File: config.mk
export PLATFORM = asap7
export DESIGN_NAME = led_pattern_gen
export DESIGN_NICKNAME = d
export VERILOG_FILES = /design/src/rtl/led_pattern_pkg.sv /design/src/rtl/tick_prescaler.sv /design/src/rtl/led_pattern_gen.sv
export SDC_FILE = /design/constraint.sdc
export NUM_CORES = 1
export LEC_CHECK = 0
export BUFFER_PORTS_ARGS = -buffer_cell BUFx2_ASAP7_75t_R
export CAP_MARGIN = 10
export CORE_ASPECT_RATIO = 0.9
export CORE_UTILIZATION = 55
export CORNER = BC
export CTS_CLUSTER_DIAMETER = 50
export DETAILED_ROUTE_END_ITERATION = 10
export GPL_TIMING_DRIVEN = 0
export PLACE_DENSITY = 0.8
export SLEW_MARGIN = 0
export SYNTH_ARGS = -nofsm -noshare
export SYNTH_HDL_FRONTEND = slang
export SYNTH_SLANG_ARGS = --single-unit
File: constraint.sdc
# times in ps, capacitances in fF
create_clock -name clk -period 468 [get_ports clk]
set_input_delay 46.8 -clock clk [delete_from_list [all_inputs] [get_ports clk]]
set_output_delay 46.8 -clock clk [all_outputs]
set_load 1 [all_outputs]
File: src/rtl/led_pattern_pkg.sv
// Shared mode/direction encodings and Gray-code helpers for led_pattern_gen.
// Defining LED_PATTERN_GRAY_EN turns mode 7 from HOLD into a Gray up-count.
package led_pattern_pkg;

   localparam int unsigned GRAY_MAX_W = 32;

   typedef enum logic [2:0] {
      MODE_UP     = 3'd0,
      MODE_DOWN   = 3'd1,
      MODE_SHL    = 3'd2,
      MODE_SHR    = 3'd3,
      MODE_ROL    = 3'd4,
      MODE_ROR    = 3'd5,
      MODE_BOUNCE = 3'd6,
`ifdef LED_PATTERN_GRAY_EN
      MODE_GRAY   = 3'd7
`else
      MODE_HOLD   = 3'd7
`endif
   } mode_e;

   localparam logic DIR_LEFT  = 1'b1;
   localparam logic DIR_RIGHT = 1'b0;

   function automatic logic [GRAY_MAX_W-1:0] bin2gray(input logic [GRAY_MAX_W-1:0] b);
      return b ^ (b >> 1);
   endfunction

   // Zero-extended inputs convert correctly: the leading zeros contribute nothing.
   function automatic logic [GRAY_MAX_W-1:0] gray2bin(input logic [GRAY_MAX_W-1:0] g);
      logic [GRAY_MAX_W-1:0] b;
      b = '0;
      b[GRAY_MAX_W-1] = g[GRAY_MAX_W-1];
      for (int unsigned i = 1; i < GRAY_MAX_W; i++) begin
         b[GRAY_MAX_W-1-i] = b[GRAY_MAX_W-i] ^ g[GRAY_MAX_W-1-i];
      end
      return b;
   endfunction

endpackage

File: src/rtl/tick_prescaler.sv
// Enable-gated prescaler producing a registered one-cycle tick every
// CLK_HZ/STEP_HZ enabled cycles; reusable by other board demos.
module tick_prescaler #(
   parameter int unsigned CLK_HZ  = 50000000,
   parameter int unsigned STEP_HZ = 1
) (
   input  logic clk,
   input  logic reset,
   input  logic enable,
   output logic tick_o
);

   localparam int unsigned PRESCALE = (CLK_HZ / STEP_HZ < 1) ? 1 : CLK_HZ / STEP_HZ;
   localparam int unsigned CNT_W    = (PRESCALE > 1) ? $clog2(PRESCALE) : 1;
   localparam logic [CNT_W-1:0] CNT_MAX = CNT_W'(PRESCALE - 1);

   logic [CNT_W-1:0] cnt_q, cnt_d;
   logic             tick_q, tick_d;

   always_comb begin
      cnt_d  = cnt_q;
      tick_d = 1'b0;
      if (enable) begin
         if (cnt_q == CNT_MAX) begin
            cnt_d  = '0;
            tick_d = 1'b1;
         end else begin
            cnt_d = cnt_q + CNT_W'(1);
         end
      end
   end

   always_ff @(posedge clk) begin
      if (reset) begin
         cnt_q  <= '0;
         tick_q <= 1'b0;
      end else begin
         cnt_q  <= cnt_d;
         tick_q <= tick_d;
      end
   end

   assign tick_o = tick_q;

endmodule

File: src/rtl/led_pattern_gen.sv
// WIDTH-bit LED pattern register stepped by a prescaler tick in one of eight modes.
// Build option LED_PATTERN_GRAY_EN: mode 7 becomes Gray up-count (WIDTH <= 32).
module led_pattern_gen
   import led_pattern_pkg::*;
#(
   parameter int unsigned WIDTH   = 8,
   parameter int unsigned CLK_HZ  = 50000000,
   parameter int unsigned STEP_HZ = 1
) (
   input  logic             clk,
   input  logic             reset,
   input  logic             enable,
   input  logic [2:0]       mode,
   input  logic             load,
   input  logic [WIDTH-1:0] parallel_in,
   output logic [WIDTH-1:0] cout,
   output logic             tick_o,
   output logic             wrap_o,
   output logic             dir_o
);

   logic             tick;
   logic [WIDTH-1:0] cout_q, cout_d, step_val;
   logic             dir_q, dir_d, step_dir;
   logic             wrap_q, wrap_d, step_wrap;
`ifdef LED_PATTERN_GRAY_EN
   logic [WIDTH-1:0] gray_bin;
`endif

   tick_prescaler #(
      .CLK_HZ  (CLK_HZ),
      .STEP_HZ (STEP_HZ)
   ) u_prescaler (
      .clk    (clk),
      .reset  (reset),
      .enable (enable),
      .tick_o (tick)
   );

   always_comb begin
      step_val  = cout_q;
      step_dir  = dir_q;
      step_wrap = 1'b0;
`ifdef LED_PATTERN_GRAY_EN
      gray_bin  = '0;
`endif
      case (mode_e'(mode))
         MODE_UP: begin
            step_val  = cout_q + WIDTH'(1);
            step_wrap = &cout_q;
         end
         MODE_DOWN: begin
            step_val  = cout_q - WIDTH'(1);
            step_wrap = (cout_q == '0);
         end
         MODE_SHL: begin
            step_val  = {cout_q[WIDTH-2:0], 1'b0};
            step_wrap = cout_q[WIDTH-1];
         end
         MODE_SHR: begin
            step_val  = {1'b0, cout_q[WIDTH-1:1]};
            step_wrap = cout_q[0];
         end
         MODE_ROL: begin
            step_val  = {cout_q[WIDTH-2:0], cout_q[WIDTH-1]};
            step_wrap = cout_q[WIDTH-1];
         end
         MODE_ROR: begin
            step_val  = {cout_q[0], cout_q[WIDTH-1:1]};
            step_wrap = cout_q[0];
         end
         MODE_BOUNCE: begin
            // An empty register is reseeded rather than bounced, so the light never dies.
            if (cout_q == '0) begin
               step_val = WIDTH'(1);
            end else if (dir_q == DIR_LEFT && cout_q[WIDTH-1]) begin
               step_dir  = DIR_RIGHT;
               step_val  = {1'b0, cout_q[WIDTH-1:1]};
               step_wrap = 1'b1;
            end else if (dir_q == DIR_RIGHT && cout_q[0]) begin
               step_dir  = DIR_LEFT;
               step_val  = {cout_q[WIDTH-2:0], 1'b0};
               step_wrap = 1'b1;
            end else if (dir_q == DIR_LEFT) begin
               step_val = {cout_q[WIDTH-2:0], 1'b0};
            end else begin
               step_val = {1'b0, cout_q[WIDTH-1:1]};
            end
         end
`ifdef LED_PATTERN_GRAY_EN
         MODE_GRAY: begin
            gray_bin  = WIDTH'(gray2bin(GRAY_MAX_W'(cout_q)));
            step_val  = WIDTH'(bin2gray(GRAY_MAX_W'(gray_bin + WIDTH'(1))));
            step_wrap = &gray_bin;
         end
`else
         MODE_HOLD: begin
            step_val = cout_q;
         end
`endif
         default: begin
            step_val = cout_q;
         end
      endcase
   end

   // The registered tick is honoured even in the cycle enable drops.
   always_comb begin
      cout_d = cout_q;
      dir_d  = dir_q;
      wrap_d = 1'b0;
      if (load) begin
         cout_d = parallel_in;
         dir_d  = DIR_LEFT;
      end else if (tick) begin
         cout_d = step_val;
         dir_d  = step_dir;
         wrap_d = step_wrap;
      end
   end

   always_ff @(posedge clk) begin
      if (reset) begin
         cout_q <= '0;
         dir_q  <= DIR_LEFT;
         wrap_q <= 1'b0;
      end else begin
         cout_q <= cout_d;
         dir_q  <= dir_d;
         wrap_q <= wrap_d;
      end
   end

   assign cout   = cout_q;
   assign tick_o = tick;
   assign wrap_o = wrap_q;
   assign dir_o  = dir_q;

endmodule

## Word level (Yosys, flattened, before mapping)

Index checks and enable logic that the tools add are counted.

- Logic and storage cells: 50
- Flip-flop bits (word level): 37
- Memory bits (writable): 0
- Memory bits (read-only): 0
- Memories: 0
- Bits of input ports: 15
- Latch bits: 0

- $add $sub $neg: 3
- Reductions and logical operators: 14
- Shift operators: 0
- Multiply operators: 0
- Bitwise logic cells: 4
- Divide/modulo/power cells: 0
- Magnitude comparators: 0
- Multiplexer cells: 15
- Equality and inequality tests: 9

Operator list:

| cell | number |
|---|---|
| $pmux 8 s7 | 1 |
| $mux 8 | 6 |
| $add 26x1->26 const B | 1 |
| $eq 26x26->1 const B | 1 |
| $mux 26 | 1 |
| $eq 3x3->1 const B | 4 |
| $add 8x1->8 const B | 1 |
| $logic_not 8->1 | 1 |
| $reduce_and 8->1 | 1 |
| $reduce_or 2->1 | 4 |
| $sub 8x1->8 const B | 1 |
| $eq 3x2->1 const B | 2 |
| $mux 1 | 6 |
| $pmux 1 s5 | 1 |
| $not 1->1 | 4 |
| $reduce_and 4->1 | 1 |
| $reduce_bool 2->1 | 2 |
| $eq 3x1->1 const B | 1 |
| $logic_not 3->1 | 1 |
| $reduce_or 3->1 | 1 |
| $logic_and 1x1->1 | 2 |
| $ne 2x2->1 const B | 1 |
| $reduce_and 2->1 | 1 |

## Depth between registers and ports, before layout

Gate-level depths: netlist (run 1).

- Depth after elaboration: 8
- Mapped depth: 10
- Gate-level depth less buffers: 9

## Modules after synthesis

Synthesis (run 1) repeated with hierarchy kept, for this count alone.

- Cell total of the unflattened synthesis: 317
- Area total of the unflattened synthesis: 39.176 µm²

Modules (own cells, without submodules):

| module | cells an instance | area an instance (µm²) | instances |
|---|---|---|---|
| led_pattern_gen | 173 | 19.756 | 1 |
| tick_prescaler | 144 | 19.421 | 1 |

## Least setup slack after synthesis (run 1)

No wires, ideal clock.

- Kind: input -> register
- Start point: input mode[2]
- End point: register cout_q[6] (netlist: cout[6])
- Required time: 452.9 ps
- Path slack: 195.4 ps
- Stages on the path: 10
- Arrival time: 257.5 ps
- Path buffers: 1
- Setup time: 15.1 ps
- Path through: BUFx2 -> OR3x1 -> INVx1 -> FAx1 -> INVx1 -> OR4x1 -> AO32x1 -> XNOR2x2 -> AO32x1 -> OA21x2

- Word-level cells in the longest chain between the ends: 4
- Elaborated cells between the ends (all ways): 13
- Classes of those cells: eq/ne (8); mux (3); reduce/logical (2)

Ends and longest elaborated chain:

| what | RTL line | source |
|---|---|---|
| start, declared | led_pattern_gen.sv:13 | `input logic [2:0] mode,` |
| $eq 3x1->1, or another cell as far along | led_pattern_gen.sv:47 | `case (mode_e'(mode))` |
| $pmux 8 s7 | led_pattern_gen.sv:47 |  |
| $mux 8 | led_pattern_gen.sv:115 | `end else if (tick) begin` |
| $mux 8 | led_pattern_gen.sv:112 | `if (load) begin` |
| end signal, assigned | led_pattern_gen.sv:128 | `cout_q <= cout_d;` |
| end, declared | led_pattern_gen.sv:23 | `logic [WIDTH-1:0] cout_q, cout_d, step_val;` |

Parallel ways exist; a longest one is shown, timed or not. The select of a mux whose other input is x is not followed.
A chain may end at the register's enable or synchronous reset.

## Worst setup path in the final report (run 1)

- Start point: register u_prescaler.cnt_q[4]
- End point: register u_prescaler.cnt_q[23]

- Word-level cells in the longest chain between the ends: 2
- Elaborated cells between the ends (all ways): 3
- Classes of those cells: add/sub (1); eq/ne (1); mux (1)

Ends and longest elaborated chain:

| what | RTL line | source |
|---|---|---|
| start, declared | tick_prescaler.sv:17 | `logic [CNT_W-1:0] cnt_q, cnt_d;` |
| start signal, assigned | tick_prescaler.sv:38 | `cnt_q <= cnt_d;` |
| $add 26x1->26 or $eq 26x26->1 (tied branches) | tick_prescaler.sv:28, tick_prescaler.sv:24 |  |
| $mux 26 * | tick_prescaler.sv:24 | `if (cnt_q == CNT_MAX) begin` |

Every way passes the cells marked *; elsewhere a longest branch is shown, timed or not.

==> results of run 1 <==
## path summary, 6_finish.rpt
check | depth (start not counted) | end | slack [ps] | startpoint
worst max-delay path | 7 | u_prescaler.cnt_q[23] | 205 | u_prescaler.cnt_q[4]
worst min-delay path | 2 | cout[4] | 20 | reset
worst max register to register | 7 | u_prescaler.cnt_q[23] | 205 | u_prescaler.cnt_q[4]
worst min register to register | 2 | u_prescaler.cnt_q[15] | 46 | u_prescaler.cnt_q[15]
## cell usage in the layout (no fill, tap or decap), drive strengths merged, types with 3 or more instances in the layout
cell type  synthesis  final
AOI21              3      3
NOR2               8      8
AO21              18     18
OR4               13     13
OA211              8      8
OR5                9      9
AO221              3      3
AND2              18     18
OR3               20     20
AO32               4      4
XOR2              11     11
INV               26     26
AND3              22     22
OA21              15     15
OR2                5      5
OAI21             11     11
BUF               21     49
XNOR2             11     11
AND4               7      7
NAND2             17     17
DFFHQN            37     37
## cell type report
cell class | count | area, sq um
clock buffers | 8 | 0.831
fillers | 366 | 24.1
inverters | 26 | 1.14
well taps | 56 | 1.63
repair buffers | 20 | 1.46
flip-flops and latches | 37 | 10.8
multi-input cells | 212 | 22.6
plain buffers | 21 | 1.55
## per-layer routing
layer / share of wire [%] / vias to the layer above
M1: - / 1099
M2: 39 / 1481
M3: 45 / 229
M5: 3.1 / 0
M6: 0 / 0
M7: 0 / -
M4: 13 / 28
## metrics by stage
step | hold WS [ps] | setup slack [ps]
after detailed placement | 45.1 | 177
after global placement | 44.7 | 178
after global routing | 18.5 | 197
after CTS | 19.5 | 206
after floorplan | 43.6 | 195
final | 20.1 | 205
## sequential cells by signal (all words and copies together) (netlist names)
name and flops:
u_prescaler.cnt_q 26, cout 8, wrap_o 1, u_prescaler.tick_o 1, dir_o 1
## cell families after synthesis
logic type	Yosys count	share of synthesized area [%]
buffers and inverters	47	7.44
xor gates and xnor gates	22	9.83
adders and majority gates	1	0.566
AOI/OAI and AO/OA	67	20.5
DFF	37	29.9
and+or+nand+nor	122	31.8
## where the power goes
part | switching [mW] | total (mW) | internal (mW)
clock network | 0.0406 | 0.0796 | 0.0390
registers | 0.00292 | 0.124 | 0.121
logic | 0.0277 | 0.0567 | 0.0290
==> flow_summary.ini, run 1 <==
[outcome]
outcome = finished clean

[sta]
drv_slew = 0
finalCritPeriodShare_pct = 56.3
rsz0062_at_grt = false
fmax_mhz = 3800
final_hold_viol_count = 0
fin_skew_ps = 3.44
finalSetupViolCount = 0
layout_min_cycle_time_ps = 263
fin_tns_setup_ps = 0
slew_headroom_pct = 83.0
worst_slew_pin_slew_ps = 54.3

[routing]
drt-total-wl_um = 708
avgRoutedWirePerCell_um = 1.86
wl_m3_um = 317
avgViaCountPerCell = 7.47
drc_errors = 0
firstDrtPassIters = 4
dr_wl_m4_um = 92
drt-m2-wl_um = 275
num_vias = 2837
drt_iter0_drc = 92
postRouteAntennaNets = 0

[clocking]
cts_tree = built
cts_resized = 0
cts_hold_buf = 0
worstSkewPairLatency_ps = 39
clkSlewWorstSetupHoldPaths_ps = 26
postCtsSetupBuffers = 0
cts_buffer_depth = 2
root_buffer = BUFx2
cts-buffers-inserted = 5
cts.sinks = 37
htreeDepth = 2

[logic_synthesis]
yosysMostFrequentCell = DFFHQNx1
post_synth_num_cell_types = 31
syn_area_sq_um = 36.1
async_reset_ff_share_pct = 0
syn-num-nets = 312
synth_seq_area_share_pct = 29.9
syn_avg_cell_area_sq_um = 0.122
ys_warn_count = 1
synthTopCellsByCount = DFFHQNx1 (37), INVx1 (26), AND3x1 (22)
synthCells = 296
yosys.area.top_type_share_pct = 29.9
yosysTopAreaCell = DFFHQNx1
synth_area_leaders = DFFHQNx1 (30%), AND3x1 (5.3%), XOR2x2 (4.9%), OR3x1 (4.9%), XNOR2x2 (4.4%)
ys_seq_elements = 37
synthFlopType = DFFHQNx1

[die]
core_sq_um = 64.1
start_util_pct = 56.3
ios = 26
die_w_um = 10.5
die_area_sq_um = 102
rows = 28
dieHeight_um = 9.68

[worst_setup_path]
crit_top_cell = OR5x1
start_kind = register
cp_slowest_stage_delay_ps = 52
cpLargestDelayFamily = simple AND/OR/NAND/NOR gates
critPathArrivalTime_ps = 295
slowest_stage = DFFHQNx1
crit_required_ps = 500
path_class = reg2reg
cp_max_fo = 8
critPathBufInv = 1
cp-end-kind = register
path_cells = OR5x1 > OR5x1 > OR4x1 > BUFx3 > OR5x1 > XOR2x2 > AND2x4

[global_routing]
grt_pass1_wl_mm = 1.14
globalRoute.totalOverflow = 0
grt_usage_pct = 8.74
grt_max_degree = 12
busiest_layer = M2
grt_use_m2_pct = 21.2
grt_pass1_vias = 2478
grtUsagem4_pct = 2.70
m3_usage_pct = 16.0

[place]
dp.final_hpwl_um = 539
gp_congestion = 0.594
place_inst = 372
numPortBuffers = 20
postPlaceCellArea_sq_um = 39.1

[final_layout]
instances_no_fill = 380
diodes = 0
drive_gt1_share_pct = 36.1
final_cell_area_sq_um = 40.0
post-route-util_pct = 62.4
area_growth_pct = 10.9
nets = 339

[min_path]
hold_path_class = in2reg

[power]
p_per_area_nw_per_um2 = 6500
ir_worst_vdd_v = 0.00189
leakagePower_nw = 25.5
power_mw = 0.260

[job]
drv_cap = 0
No activity file was read; power rests on OpenSTA's default activity.
==> inputs of run 2 (changes only) <==
Settings changed: CORE_UTILIZATION 55 to 54, PLACE_DENSITY 0.8 to 0.82.
Clock period 468 ps to 213 ps, I/O delays scaled along.
==> run 2 against run 1 <==
Against the previous run:
- the flow now finishes with violations (setup timing)
- routed wire length is 6.5% higher
- non-clock buffer count increased by 24
- first-iteration DRC count shrank 35%
- design area is 6.8% higher
- sequential share of layout area fell by 1.6 points
- clock skew up 0.29 ps
- power rose by 110%
- critical path type unchanged
- largest cell class unchanged
==> flow_summary.ini, run 2 (synthesis gave the netlist of run 1 again) <==
[outcome]
violations = setup timing
outcome = finished, violations left

[sta]
fin_tns_setup_ps = -68.3
layout_min_cycle_time_ps = 228
setup_ws_ps = -14.6
fin_skew_ps = 3.73
worst_slew_pin_slew_ps = 59.7
finalSetupViolCount = 10
drv_slew = 0
final_hold_viol_count = 0
rsz0062_at_grt = true
slew_headroom_pct = 81.3
finalCritPeriodShare_pct = 107
fmax_mhz = 4390
whs_ps = 3.05

[clocking]
htreeDepth = 2
cts.sinks = 37
worstSkewPairLatency_ps = 40
clkSlewWorstSetupHoldPaths_ps = 28
root_buffer = BUFx2
cts_buffer_depth = 2
cts_tree = built
cts-buffers-inserted = 5

[power]
leakagePower_nw = 29.9
ir_worst_vdd_v = 0.00311
p_per_area_nw_per_um2 = 12800

[final_layout]
diodes = 0
final_cell_area_sq_um = 42.7
area_growth_pct = 18.4
largest_reg_flops = 26
drive_gt1_share_pct = 41.7
top_register = u_prescaler.cnt_q
final_cell_mix = BUFx2 (46), DFFHQNx1 (34), INVx1 (25)
nets = 363
final_common_cell = BUFx2

[die]
die_w_um = 10.6
start_util_pct = 55.5
core_sq_um = 64.9
ios = 26
rows = 28
die_area_sq_um = 103
dieHeight_um = 9.75

[global_routing]
grt_use_m2_pct = 22.6
grt_usage_pct = 8.99
grt_pass1_wl_mm = 1.21
grt_max_degree = 13
grtUsagem4_pct = 2.30
m3_usage_pct = 16.5
grt_pass1_vias = 2555
busiest_layer = M2
globalRoute.totalOverflow = 0

[routing]
firstDrtPassIters = 4
postRouteAntennaNets = 0
drc_errors = 0
drt_iter0_drc = 60
drt-total-wl_um = 754
avgRoutedWirePerCell_um = 1.87
avgViaCountPerCell = 7.31
num_vias = 2955

[worst_setup_path]
critPathArrivalTime_ps = 261
crit_required_ps = 246
start_kind = register
cp_max_fo = 4
path_class = reg2reg
cp-end-kind = register

[min_path]
hold_path_class = in2reg

[place]
dp.final_hpwl_um = 535
numPortBuffers = 20
gp_congestion = 0.575
postPlaceCellArea_sq_um = 39.7

[job]
drv_cap = 0
[run 2: cell types whose count changed in the layout (fill, tap and decap cells not counted), sizes merged]
cell	delta
BUF	+22
INV	+2
[run 2: worst paths after layout]
path | cells after the start | to | start | slack, ps
setup / recovery | 6 | u_prescaler.cnt_q[22] | u_prescaler.cnt_q[5] | -15
hold / removal | 3 | cout[5] | parallel_in[5] | 3
setup reg to reg | 6 | u_prescaler.cnt_q[22] | u_prescaler.cnt_q[5] | -15
hold reg to reg | 2 | u_prescaler.cnt_q[15] | u_prescaler.cnt_q[15] | 45
[run 2: repair_timing]
item,in CTS,in global routing
setup endpoints to repair,13,13
setup buffers,16,5
resized for setup,7,1
endpoints found under the hold margin,4,0
pin swaps,15,9
hold buffers,4,0
[run 2: worst max-delay path: stages (launching register included)]
cell and delay [ps]:
DFFHQNx1 48, OR5x1 30, OR5x1 37, OR4x1 35, OR4x1 31, XOR2x2 25
AND2x2 14
[run 2: where the power goes]
part / total (mW) / internal [mW] / leakage (nW) / switching [mW]
combinational: 0.133 / 0.0703 / 23.3 / 0.0623
sequential: 0.272 / 0.266 / 6.16 / 0.00590
clock: 0.142 / 0.0446 / 0.391 / 0.0975
[run 2: cell type report]
cell class	instances	area, sq um
plain buffers	20	2.04
repair buffers	45	3.76
flip-flops and latches	37	10.8
inverters	26	1.15
fillers	332	22.2
clock inverters	2	0.175
well taps	56	1.63
multi-input cells	212	22.7
clock buffers	6	0.437
[run 2: routing by layer]
metal  wire length [um]  up-vias
M1                    -     1148
M2                  296     1579
M3                  349      203
M4                   91       25
M5                   16        0
M6                    0        0
M7                    0        -
[run 2: metrics by stage]
step | total power [mW] | utilization, % | instances | setup slack, ps
floorplan | 0.391 | - | 296 | -30.6
global placement | 0.409 | 61.2 | 372 | -38.8
detailed placement | 0.410 | 61.2 | 372 | -40.8
CTS | 0.543 | 65.2 | 400 | -24.4
global route | 0.559 | 65.8 | 404 | -18.7
finish | 0.546 | 65.8 | 404 | -14.6
